==> config.mk <==
export PLATFORM = asap7
export DESIGN_NAME = toy_bpu_rob_ctrl
export DESIGN_NICKNAME = d
export VERILOG_FILES = /design/src/rtl/toy_bpu_rob_ctrl.sv
export SDC_FILE = /design/constraint.sdc
export NUM_CORES = 1
export LEC_CHECK = 0
export ABC_CLOCK_PERIOD_IN_PS = 485
export BUFFER_PORTS_ARGS = -buffer_cell BUFx2_ASAP7_75t_R
export CAP_MARGIN = 40
export CORE_MARGIN = 1.2
export CORE_UTILIZATION = 46
export CORNER = TC
export CTS_BUF_LIST = BUFx16f_ASAP7_75t_R
export CTS_CLUSTER_DIAMETER = 5
export DETAILED_ROUTE_END_ITERATION = 16
export GPL_TIMING_DRIVEN = 0
export PLACE_DENSITY = 0.84
export REMOVE_ABC_BUFFERS = 1
export SLEW_MARGIN = 5
export SYNTH_ARGS = -nofsm -noshare
export SYNTH_HDL_FRONTEND = slang
export SYNTH_SLANG_ARGS = --single-unit
==> constraint.sdc <==
# times in ps, capacitances in fF
create_clock -name clk -period 485 [get_ports clk]
set_input_delay 0 -clock clk [delete_from_list [all_inputs] [get_ports clk]]
set_output_delay 0 -clock clk [all_outputs]
set_load 3 [all_outputs]
==> src/rtl/toy_bpu_rob_ctrl.sv <==
// Fetch ROB controller: tags icache requests with ROB entries and retires them
// in order into a single registered decode output stage.
package toy_bpu_rob_ctrl_pkg;
    localparam int unsigned FETCH_DATA_WIDTH = 32;
endpackage

module toy_bpu_rob_ctrl #(
    parameter int unsigned ROB_DEPTH = 8,
    parameter int unsigned W         = toy_bpu_rob_ctrl_pkg::FETCH_DATA_WIDTH
) (
    input  logic                         clk,
    input  logic                         rst_n,
    input  logic                         fe_ctrl_flush,
    input  logic                         icache_req_vld,
    output logic                         icache_req_rdy,
    output logic [$clog2(ROB_DEPTH)-1:0] icache_req_rob_id,
    output logic [ROB_DEPTH-1:0]         icache_prealloc,
    input  logic [ROB_DEPTH-1:0]         entry_wait_0,
    input  logic [ROB_DEPTH-1:0]         entry_valid,
    input  logic [ROB_DEPTH-1:0]         entry_invalid,
    input  logic [ROB_DEPTH*W-1:0]       entry_pld,
    output logic [ROB_DEPTH-1:0]         filter_rden,
    output logic [ROB_DEPTH-1:0]         filter_bypass,
    output logic                         dec_vld,
    output logic [W-1:0]                 dec_pld,
    input  logic                         dec_rdy
);

    localparam int unsigned PTR_W = $clog2(ROB_DEPTH);
    localparam int unsigned CNT_W = PTR_W + 1;
    localparam logic [CNT_W-1:0] FULL_CNT = CNT_W'(ROB_DEPTH);

    logic [PTR_W-1:0] head_q, head_d;
    logic [PTR_W-1:0] tail_q, tail_d;
    logic [CNT_W-1:0] count_q, count_d;
    logic             dec_vld_q, dec_vld_d;
    logic [W-1:0]     dec_pld_q, dec_pld_d;

    logic         alloc;
    logic         head_ok;
    logic         out_free;
    logic         do_drop;
    logic         do_read;
    logic         retire;
    logic [W-1:0] head_pld;

    // Head arbitration: a released entry drains without needing the output slot,
    // but only once its icache ack is no longer outstanding.
    always_comb begin
        icache_req_rdy = (count_q != FULL_CNT) && !fe_ctrl_flush;
        alloc          = icache_req_vld && icache_req_rdy;
        head_ok        = (count_q != '0) && !fe_ctrl_flush;
        out_free       = !dec_vld_q || dec_rdy;
        head_pld       = entry_pld[32'(head_q) * W +: W];
        do_drop        = head_ok && entry_invalid[head_q] && !entry_wait_0[head_q];
        do_read        = head_ok && !entry_invalid[head_q] && entry_valid[head_q] && out_free;
        retire         = do_drop || do_read;

        icache_prealloc = alloc   ? (ROB_DEPTH'(1) << tail_q) : '0;
        filter_rden     = do_read ? (ROB_DEPTH'(1) << head_q) : '0;
        filter_bypass   = do_drop ? (ROB_DEPTH'(1) << head_q) : '0;
    end

    // Next-state for pointers, occupancy and the decode output register.
    always_comb begin
        head_d    = head_q;
        tail_d    = tail_q;
        count_d   = count_q;
        dec_vld_d = dec_vld_q;
        dec_pld_d = dec_pld_q;

        if (fe_ctrl_flush) begin
            head_d    = '0;
            tail_d    = '0;
            count_d   = '0;
            dec_vld_d = 1'b0;
        end else begin
            if (alloc) begin
                tail_d = tail_q + PTR_W'(1);
            end
            if (retire) begin
                head_d = head_q + PTR_W'(1);
            end
            case ({alloc, retire})
                2'b10:   count_d = count_q + CNT_W'(1);
                2'b01:   count_d = count_q - CNT_W'(1);
                default: count_d = count_q;
            endcase
            if (do_read) begin
                dec_vld_d = 1'b1;
                dec_pld_d = head_pld;
            end else if (out_free) begin
                dec_vld_d = 1'b0;
            end
        end
    end

    always_ff @(posedge clk or negedge rst_n) begin
        if (!rst_n) begin
            head_q    <= '0;
            tail_q    <= '0;
            count_q   <= '0;
            dec_vld_q <= 1'b0;
            dec_pld_q <= '0;
        end else begin
            head_q    <= head_d;
            tail_q    <= tail_d;
            count_q   <= count_d;
            dec_vld_q <= dec_vld_d;
            dec_pld_q <= dec_pld_d;
        end
    end

    assign icache_req_rob_id = tail_q;
    assign dec_vld           = dec_vld_q;
    assign dec_pld           = dec_pld_q;

endmodule

==> run_results.csv, run 1 <==
group,metric,value,unit
clock_network,cts_inserted_buffers,5,
critical_path,worstPathMaxFanout,13,
critical_path,critPathKind,"reg -> reg",
clock_network,cts_tree,"done",
detailed_routing,drt-m2-wl,680,um
sta,fin_crit_sh,0.968,
synth,avgSynthCellArea,0.115,um2
synth,synthCells,608,
sta,final.setup.worst_slack,15.4,ps
finish,nets,1251,
die,coreArea,149,um2
die,die_x,14.7,um
clock_network,clk_latency,41,ps
pwr,pwr_density_cell,8160,mW/mm2
die,ios,346,
clock_network,ctsRootBufferMaster,"BUFx16f",
detailed_routing,via_count,7531,
die,die_area,217,um2
sta,slew_viol_final,0,
sta,whs,1.71,ps
finish,multi_input_comb_area,45.4,um2
critical_path,startpoint_type,"flop",
global_routing,grt_usage,0.121,
sta,slew_headroom,0.127,
synth,synth_cell_types,32,
die,start_util,0.470,
worst_hold_path,min_path_type,"in -> reg",
die,rows,45,
synth,yosysTopAreaCell,"DFFASRHQNx1",
pwr,leakage,84.9,nW
clock_network,cts.reportedPaths.clkPinSlew,12,ps
placement,port_buffers,345,
finish,ff_latch_area,16.3,um2
detailed_routing,drtIter0Drc,185,
synth,synth.cell_area,70.1,um2
global_routing,grt_pass1_wl,3400,um
detailed_routing,viasPerCell,7.13,
synth,yosys_warnings,1,
sta,finalHoldViolCount,0,
detailed_routing,firstDrtPassIters,4,
critical_path,worst_r2r_endpoint,"count_q[2]",
detailed_routing,m3_length,975,um
worst_hold_path,hold_start,"fe_ctrl_flush",
sta,fmax,2.13,GHz
placement,hpwlAfterDp,1820,um
finish,synthToLayoutAreaGrowth,42.8,%
finish,drive_gt1_frac,0.598,
sta,rsz0062_at_grt,"false",
critical_path,worst_r2r_path_depth,13,
global_routing,grt_max_degree,73,
sta,setup_viol,0,
synth,yosys-top-cells-area,"DFFASRHQNx1 (23%), AO222x2 (16%), AND2x2 (9.5%)",
detailed_routing,antenna_left,0,
critical_path,end_kind,"flop",
die,die_h,14.7,um
synth,synth_top_area_frac,0.233,
critical_path,cp.arrival,506,ps
global_routing,grt_pass1_vias,7116,
finish,fillers,854,
critical_path,worstPathRequired,521,ps
placement,post-place-ws,-136,ps
finish,postLayoutCellArea,100,um2
synth,synth_seq_cells,43,
sta,worstMarginPinSlew,279,ps
global_routing,overflow,0,
detailed_routing,wl_per_cell,2.15,um
sta,min_period,470,ps
detailed_routing,drc,0,
placement,placed_area,97.4,um2
pwr,peakVddDrop,3.94,mV
finish,diodes,0,
clock_network,cts.path.max_buffers,2,
clock_network,cts_max_level,2,
flow_run,drv_cap,0,
detailed_routing,wl_m4,394,um
detailed_routing,wl,2270,um
worst_hold_path,hold_end,"icache_req_rob_id[0]",
clock_network,cts.sinks,43,
synth,yosysSeqAreaShare,0.233,
critical_path,rr_startpoint,"head_q[1]",
critical_path,rrSetupSlack,15,ps
sta,fin_skew,3.24,ps
status,status,"finished, final reports clean",
worst_hold_path,hold_path_depth,3,
placement,gp_routability_congestion,0.559,
==> routing by layer <==
layer | GRT usage | up-vias
M3 | 0.229 | 676
M1 | - | 2876
M6 | 0 | 0
M7 | 0 | -
M2 | 0.233 | 3770
M5 | 0.0605 | 2
M4 | 0.0772 | 207
==> cell families (layout without fill, tap and decap cells) <==
family / after synthesis / after routing / synth area share
flip-flops: 43 / 43 / 0.233
buffers and inverters: 150 / 466 / 0.122
other: 1 / 43 / 0.000624
XOR/XNOR: 1 / 1 / 0.00229
AO/OA/AOI/OAI: 227 / 227 / 0.406
AND/OR/NAND/NOR: 185 / 185 / 0.234
adder cells (fa/ha/maj): 1 / 1 / 0.00291
==> Yosys cell counts (all sizes together) <==
master     count
OA21           8
OA31           1
AND2          76
OR4            3
AND5           1
AND3          28
AO21          69
TIEHI          1
AO33           1
AO211          1
AO22           1
AOI21         32
NOR3           1
NAND2         44
OA22           1
NOR2           9
INV           92
AO32           2
AO222         64
BUF           58
AND4           6
OA211         42
FA             1
OAI21          4
XNOR2          1
OR2            5
DFFASRHQN     43
OAI22          1
OR3           12
==> flip-flops by register name (all words and copies together), names as in the netlist <==
signal,flops
icache_req_rob_id,3
dec_pld,32
dec_vld,1
count_q,4
head_q,3
==> metrics by stage <==
| step | power, mW | setup TNS [ps] | utilization | cells |
|---|---|---|---|---|
| final | 0.817 | 0 | 0.672 | 1056 |
| after global routing | 0.847 | 0 | 0.672 | 1056 |
| after CTS | 0.817 | 0 | 0.670 | 1053 |
| after detailed placement | 0.699 | -4489 | 0.654 | 1041 |
| after global placement | 0.689 | -24698 | 0.639 | 1027 |
| after floorplan | 0.563 | -14087 | - | 592 |
==> worst max-delay path by stage <==
| stage | start | to | slack [ps] |
|---|---|---|---|
| 6_report | head_q[1] | count_q[2] | 15 |
| 4_1_cts | head_q[1] | count_q[3] | 4 |
| 5_1_grt | head_q[1] | count_q[2] | 1 |
| 3_5_place_dp | head_q[0] | count_q[3] | -136 |
| 2_1_floorplan | head_q[1] | count_q[3] | -371 |
| 3_3_place_gp | head_q[1] | count_q[3] | -563 |
==> area by class of cell <==
class,count,area share
timing repair buffer,366,0.279
multi-input combinational,414,0.453
clock buffer,5,0.0160
clock inverter,3,0.00160
tap,90,0.0262
inverter,92,0.0417
tie,43,0.0188
sequential,43,0.163
==> critical path, stage by stage, from the launching register on <==
cell	delay, ps
DFFASRHQNx1	64
BUFx6f	28
BUFx6f	24
BUFx6f	24
OR2x2	25
OA211x2	34
OR4x1	35
OA211x2	48
AO22x2	37
FAx1	33
INVx1	19
AND2x2	25
OR3x1	28
AO32x1	33
==> what timing repair did <==
item | in CTS | in global routing
hold endpoints to repair | 10 | 0
setup endpoints to repair | 55 | 5
setup buffers | 2 | 3
hold buffers | 2 | 0
gates resized for setup | 8 | 2
pin swaps | 0 | 3
==> cell usage in the layout, fill, tap and decap left out, drive strengths merged, types with 2 or more instances in the layout <==
master and n:
OAI21 4, AND3 28, AO32 2, NAND2 44, AND4 6, TIEHI 43
AO21 69, AOI21 32, INV 95, OR3 12, BUF 371, DFFASRHQN 43
AND2 76, OA21 8, OA211 42, OR4 3, OR2 5, NOR2 9
AO222 64
==> power by group <==
part	internal, mW	switching [mW]	total [mW]
Clock	0.0725	0.0418	0.114
Combinational	0.255	0.249	0.504
Sequential	0.162	0.0367	0.198
Power figures use the tool's default switching activity.
==> run 2, diff against run 1 <==
ABC_AREA = 1   (was not set)
CORE_UTILIZATION = 45   (was 46)
PLACE_DENSITY = 0.83   (was 0.84)
==> run 2 against run 1 <==
- clock skew fell by 0.35 ps
- count of clock-buffer cells in the layout did not move
- sequential share of layout area rose by 0.50 points
- register-to-register slack improved by 14 ps
- total power fell by 4.1%
- hold slack improved by 4.4 ps
- critical path depth did not move
- worst setup slack improved by 14 ps
- wire length rose by 1.9%
- fmax rose by 3.1%
==> run_results.csv, run 2 <==
group,metric,value,unit
sta,fmax,2.20,GHz
pwr,total_power,784,uW
pwr,pwr_density_cell,8070,mW/mm2
sta,worstMarginPinSlew,227,ps
pwr,peakVddDrop,2.89,mV
finish,drive_gt1_frac,0.518,
clock_network,cts.reportedPaths.clkPinSlew,11,ps
finish,largest_register_ffs,32,
synth,synth_seq_cells,43,
critical_path,worst_r2r_path_depth,13,
critical_path,crit_slowest_cell,"DFFASRHQNx1",
critical_path,critPathKind,"reg -> reg",
detailed_routing,antenna_left,0,
finish,final_common_cell,"BUFx2",
critical_path,rr_startpoint,"head_q[0]",
synth,yosys-top-cells-area,"DFFASRHQNx1 (24%), AO22x1 (22%), OA21x2 (11%)",
synth,synth-async-reset-ratio,1.00,
pwr,clock_power_share,0.147,
placement,port_buffers,345,
critical_path,cp.arrival,477,ps
sta,fin_skew,2.89,ps
synth,yosysSeqAreaShare,0.244,
critical_path,critPathTopFamily,"simple AND/OR/NAND/NOR gates",
finish,ff_latch_area,16.3,um2
sta,min_period,456,ps
die,die_x,14.6,um
synth,avgSynthCellArea,0.123,um2
placement,hpwlAfterDp,1750,um
sta,fin_crit_sh,0.939,
global_routing,grt_pass1_wl,3430,um
detailed_routing,wl_per_cell,2.31,um
sta,rsz0062_at_grt,"false",
global_routing,grt_max_degree,71,
die,die_area,212,um2
critical_path,rrSetupSlack,29,ps
die,start_util,0.464,
critical_path,worstPathMaxFanout,12,
critical_path,worst_r2r_endpoint,"count_q[2]",
flow_run,drv_cap,0,
sta,whs,6.06,ps
die,ios,346,
pwr,leakage,80.7,nW
synth,yosysTopAreaCell,"DFFASRHQNx1",
clock_network,cts.path.max_buffers,2,
sta,slew_headroom,0.290,
die,coreArea,144,um2
synth,synth_cell_types,34,
status,status,"finished, final reports clean",
pwr,p_int,463,uW
detailed_routing,drtIter0Drc,184,
synth,synthFlopType,"DFFASRHQNx1",
finish,synthToLayoutAreaGrowth,45.4,%
die,die_h,14.6,um
synth,synth_commonest_cells,"AO22x1 (114), OA21x2 (69), INVx1 (56)",
synth,synth_top_area_frac,0.244,
worst_hold_path,min_path_type,"in -> async",
clock_network,ctsRootBufferMaster,"BUFx16f",
sta,setup_viol,0,
clock_network,clk_latency,41,ps
global_routing,overflow,0,
critical_path,startpoint_type,"flop",
sta,finalHoldViolCount,0,
placement,post-place-ws,-174,ps
synth,yosysMostFrequentCell,"AO22x1",
die,rows,44,
sta,slew_viol_final,0,
global_routing,grt_pass1_vias,6691,
detailed_routing,wl,2310,um
finish,multi_input_comb_area,43.7,um2
finish,diodes,0,
pwr,p_seq_frac,0.234,
sta,setup-tns-final,0,ps
finish,fillers,806,
critical_path,critPathBufInv,3,
synth,synthCells,544,
finish,nets,1200,
critical_path,crit_chain,"BUFx6f, BUFx3, NOR2x2, BUFx6f, AOI21x1, NAND3x1, AOI21x1, NAND2x2, AOI21x1, FAx1, XOR2x2, XOR2x2, AO22x2",
critical_path,crit_path_max_incr_delay,58,ps
pwr,netSwitchingFraction,0.409,
finish,post-route-util,0.675,
finish,layout_common_cells,"BUFx2 (349), AO22x1 (114), OA21x2 (69)",
global_routing,grt_usage,0.127,
detailed_routing,viasPerCell,6.99,
clock_network,cts_max_level,2,
pwr,switchingPower,320,uW
detailed_routing,drc,0,
critical_path,end_kind,"flop",
critical_path,worstPathRequired,507,ps
clock_network,cts.sinks,43,
detailed_routing,firstDrtPassIters,4,
synth,synth.cell_area,66.7,um2
clock_network,cts_inserted_buffers,5,
synth,yosys_warnings,1,
clock_network,cts_tree,"done",
critical_path,crit_top_cell,"AOI21x1",
placement,gp_routability_congestion,0.575,
sta,final.setup.worst_slack,29.5,ps
detailed_routing,via_count,7012,
pwr,comb_power_share,0.619,
-- run 2: cell types whose count changed after synthesis, moves of 14 or more --
cell     delta
AO21x1     -16
AOI21x1    -19
AO22x1    +114
AO222x2    -64
NOR2x1     +15
OA211x2    -41
INVx1      -33
OA21x2     +61
AND2x2     -67
AO221x1    +14
-- run 2: repair_timing --
action	4_1_cts	5_1_grt
setup endpoints to repair	53	1
gates cloned	3	1
hold buffers	4	0
gates resized for setup	4	1
hold endpoints to repair	27	0
pin swaps	2	1
setup buffers	8	0
-- run 2: worst register-to-register path, stage delays in order, from the launching register on --
cell and delay [ps]:
DFFASRHQNx1 58, BUFx6f 27, BUFx3 35, NOR2x2 31, BUFx6f 29, AOI21x1 14
NAND3x1 22, AOI21x1 24, NAND2x2 44, AOI21x1 32, FAx1 33, XOR2x2 33
XOR2x2 33, AO22x2 21
-- run 2: power groups by stage --
| stage | Sequential [mW] | Combinational [mW] | Clock [mW] |
|---|---|---|---|
| 6_report | 0.183 | 0.485 | 0.115 |
| 5_1_grt | 0.186 | 0.508 | 0.119 |
| 4_1_cts | 0.184 | 0.483 | 0.115 |
| 3_5_place_dp | 0.193 | 0.465 | 0 |
| 3_3_place_gp | 0.193 | 0.453 | 0 |
| 2_1_floorplan | 0.190 | 0.330 | 0 |
-- run 2: layout make-up --
type	instances	share of cell area
multi-input combinational	393	0.450
timing repair buffer	366	0.288
inverter	62	0.0302
sequential	43	0.168
tie	43	0.0194
tap	88	0.0264
clock inverter	3	0.00195
clock buffer	5	0.0165
-- run 2: layer usage --
layer	global-route usage	wire, um
M7	0	0
M4	0.0741	408
M5	0.0575	210
M3	0.235	973
M2	0.257	722
M6	0	0
-- run 2: how the worst max path moves through the flow --
stage / from / to / slack, ps / cells past startpoint
floorplan: head_q[2] / count_q[3] / -155 / 8
detailed placement: head_q[0] / count_q[2] / -174 / 11
global placement: head_q[2] / count_q[3] / -312 / 8
finish: head_q[0] / count_q[2] / 29 / 13
global route: head_q[0] / filter_rden[4] / 8 / 12
CTS: head_q[0] / count_q[2] / 4 / 13
-- run 2: cells by family (layout without fill, tap and decap cells) --
logic type,count (synthesis),count (layout),synth area share
fa+ha+maj,1,1,0.00306
compound gates,281,281,0.487
buf+inv,111,436,0.108
xor+xnor,3,3,0.00743
other cells,1,43,0.000655
flops,43,43,0.244
simple gates,104,108,0.149
-- run 2: through the flow --
step	instances	instance area (um2)
final	1003	97.1
after global routing	1003	97.1
after CTS	1002	96.9
after detailed placement	979	93.6
after global placement	970	92.0
after floorplan	537	64.3
==> run 3, diff against run 2 <==
==> constraint.sdc (replaced) <==
# times in ps, capacitances in fF
create_clock -name clk -period 485 [get_ports clk]
set_input_delay 24.25 -clock clk [delete_from_list [all_inputs] [get_ports clk]]
set_output_delay 24.25 -clock clk [all_outputs]
set_load 3 [all_outputs]
==> run 3 against run 2 <==
- worst setup slack lost 0.61 ps
- count of clock-buffer cells in the layout unchanged
- total power increased by 0.11%
- largest cell class unchanged
==> run_results.csv, run 3 (synthesis results as in run 2) <==
group,metric,value,unit
sta,setup-tns-final,0,ps
critical_path,worst_r2r_path_depth,13,
detailed_routing,antenna_left,0,
detailed_routing,firstDrtPassIters,4,
clock_network,cts_tree,"done",
critical_path,critPathKind,"reg -> out",
finish,final_common_cell,"BUFx2",
detailed_routing,drt-m2-wl,730,um
die,rows,44,
flow_run,drv_cap,0,
placement,placed_area,93.6,um2
finish,drive_gt1_frac,0.517,
pwr,total_power,784,uW
die,die_area,212,um2
pwr,peakVddDrop,2.78,mV
global_routing,grt_pass1_vias,6691,
finish,synthToLayoutAreaGrowth,45.3,%
detailed_routing,m3_length,990,um
sta,worstMarginPinSlew,220,ps
sta,final.setup.worst_slack,28.9,ps
finish,instances_no_fill,1001,
sta,setup_viol,0,
die,coreArea,144,um2
die,die_h,14.6,um
worst_hold_path,min_path_type,"in -> async",
global_routing,overflow,0,
status,status,"finished, final reports clean",
sta,slew_viol_final,0,
detailed_routing,drtIter0Drc,149,
finish,postLayoutCellArea,97.0,um2
clock_network,cts.sinks,43,
critical_path,crit_slowest_cell,"DFFASRHQNx1",
sta,fin_crit_sh,0.940,
pwr,pwr_density_cell,8090,mW/mm2
sta,whs,14.0,ps
clock_network,clk_latency,41,ps
global_routing,grt_usage,0.128,
sta,fmax,2.19,GHz
finish,layout_common_cells,"BUFx2 (346), AO22x1 (114), OA21x2 (69)",
critical_path,rrSetupSlack,29,ps
detailed_routing,wl,2340,um
finish,largest_register_ffs,32,
sta,slew_headroom,0.314,
finish,nets,1198,
die,start_util,0.464,
critical_path,end_kind,"output port",
detailed_routing,wl_per_cell,2.33,um
clock_network,cts.reportedPaths.clkPinSlew,11,ps
clock_network,cts_inserted_buffers,5,
placement,dp.cells,979,
die,die_x,14.6,um
detailed_routing,viasPerCell,7.05,
pwr,leakage,80.6,nW
global_routing,grt_pass1_wl,3460,um
sta,min_period,456,ps
sta,finalHoldViolCount,0,
finish,diodes,0,
placement,gp_routability_congestion,0.575,
clock_network,cts.path.max_buffers,2,
critical_path,worstPathRequired,461,ps
sta,rsz0062_at_grt,"false",
critical_path,crit_chain,"BUFx6f, BUFx3, NOR2x2, NAND2x1, NAND2x1, OAI21x1, AND2x2, NOR2x2, BUFx10, BUFx10, AND3x1, BUFx2",
clock_network,cts_max_level,2,
critical_path,worstPathMaxFanout,18,
finish,post-route-util,0.675,
placement,hpwlAfterDp,1750,um
clock_network,ctsRootBufferMaster,"BUFx16f",
detailed_routing,drc,0,
critical_path,crit_path_max_incr_delay,58,ps
detailed_routing,wl_m4,404,um
detailed_routing,via_count,7059,
global_routing,grt_max_degree,71,
critical_path,startpoint_type,"flop",
detailed_routing,top_layer_used,"M5",
sta,fin_skew,2.71,ps
die,ios,346,
placement,port_buffers,345,
critical_path,cp.arrival,432,ps
placement,post-place-ws,-174,ps
-- run 3: what timing repair did --
item                       CTS  global route
gates resized for setup      4             2
pin swaps                    2             1
hold endpoints to repair     1             0
setup endpoints to repair   55             4
cloned                       4             1
setup buffers                8             0
hold buffers                 1             0
-- run 3: power breakdown --
group	total, mW	internal [mW]	switching (mW)
logic	0.486	0.232	0.254
clock network	0.115	0.0730	0.0416
registers	0.184	0.158	0.0253
total	0.784	0.463	0.321
-- run 3: metal layers --
| metal | vias up | GRT usage |
|---|---|---|
| M1 | 2676 | - |
| M2 | 3557 | 0.261 |
| M3 | 651 | 0.239 |
| M4 | 175 | 0.0734 |
| M5 | 0 | 0.0575 |
| M6 | 0 | 0 |
| M7 | - | 0 |
-- run 3: path summary, 6_finish.rpt --
check	endpoint	from
worst max-delay path	filter_rden[1]	head_q[1]
worst min-delay path	dec_pld[0]	rst_n
worst max register to register	count_q[2]	head_q[0]
worst min register to register	dec_pld[16]	dec_pld[16]
max in group asynchronous	dec_pld[28]	rst_n
min in group clk	head_q[2]	fe_ctrl_flush
-- run 3: worst max-delay path, delay by kind of cell (launching register included) --
family	cells	cell delay, ps
flip-flops	1	58
AO/OA/AOI/OAI	1	13
buffers and inverters	5	146
AND/OR/NAND/NOR	6	162
-- run 3: final cells by class --
class	count	area (um2)
clock inverter	3	0.190
clock buffer	5	1.60
sequential	43	16.3
fill	811	46.7
timing repair buffer	363	27.7
tie	43	1.88
tap	88	2.57
multi-input combinational	394	43.8
inverter	62	2.93
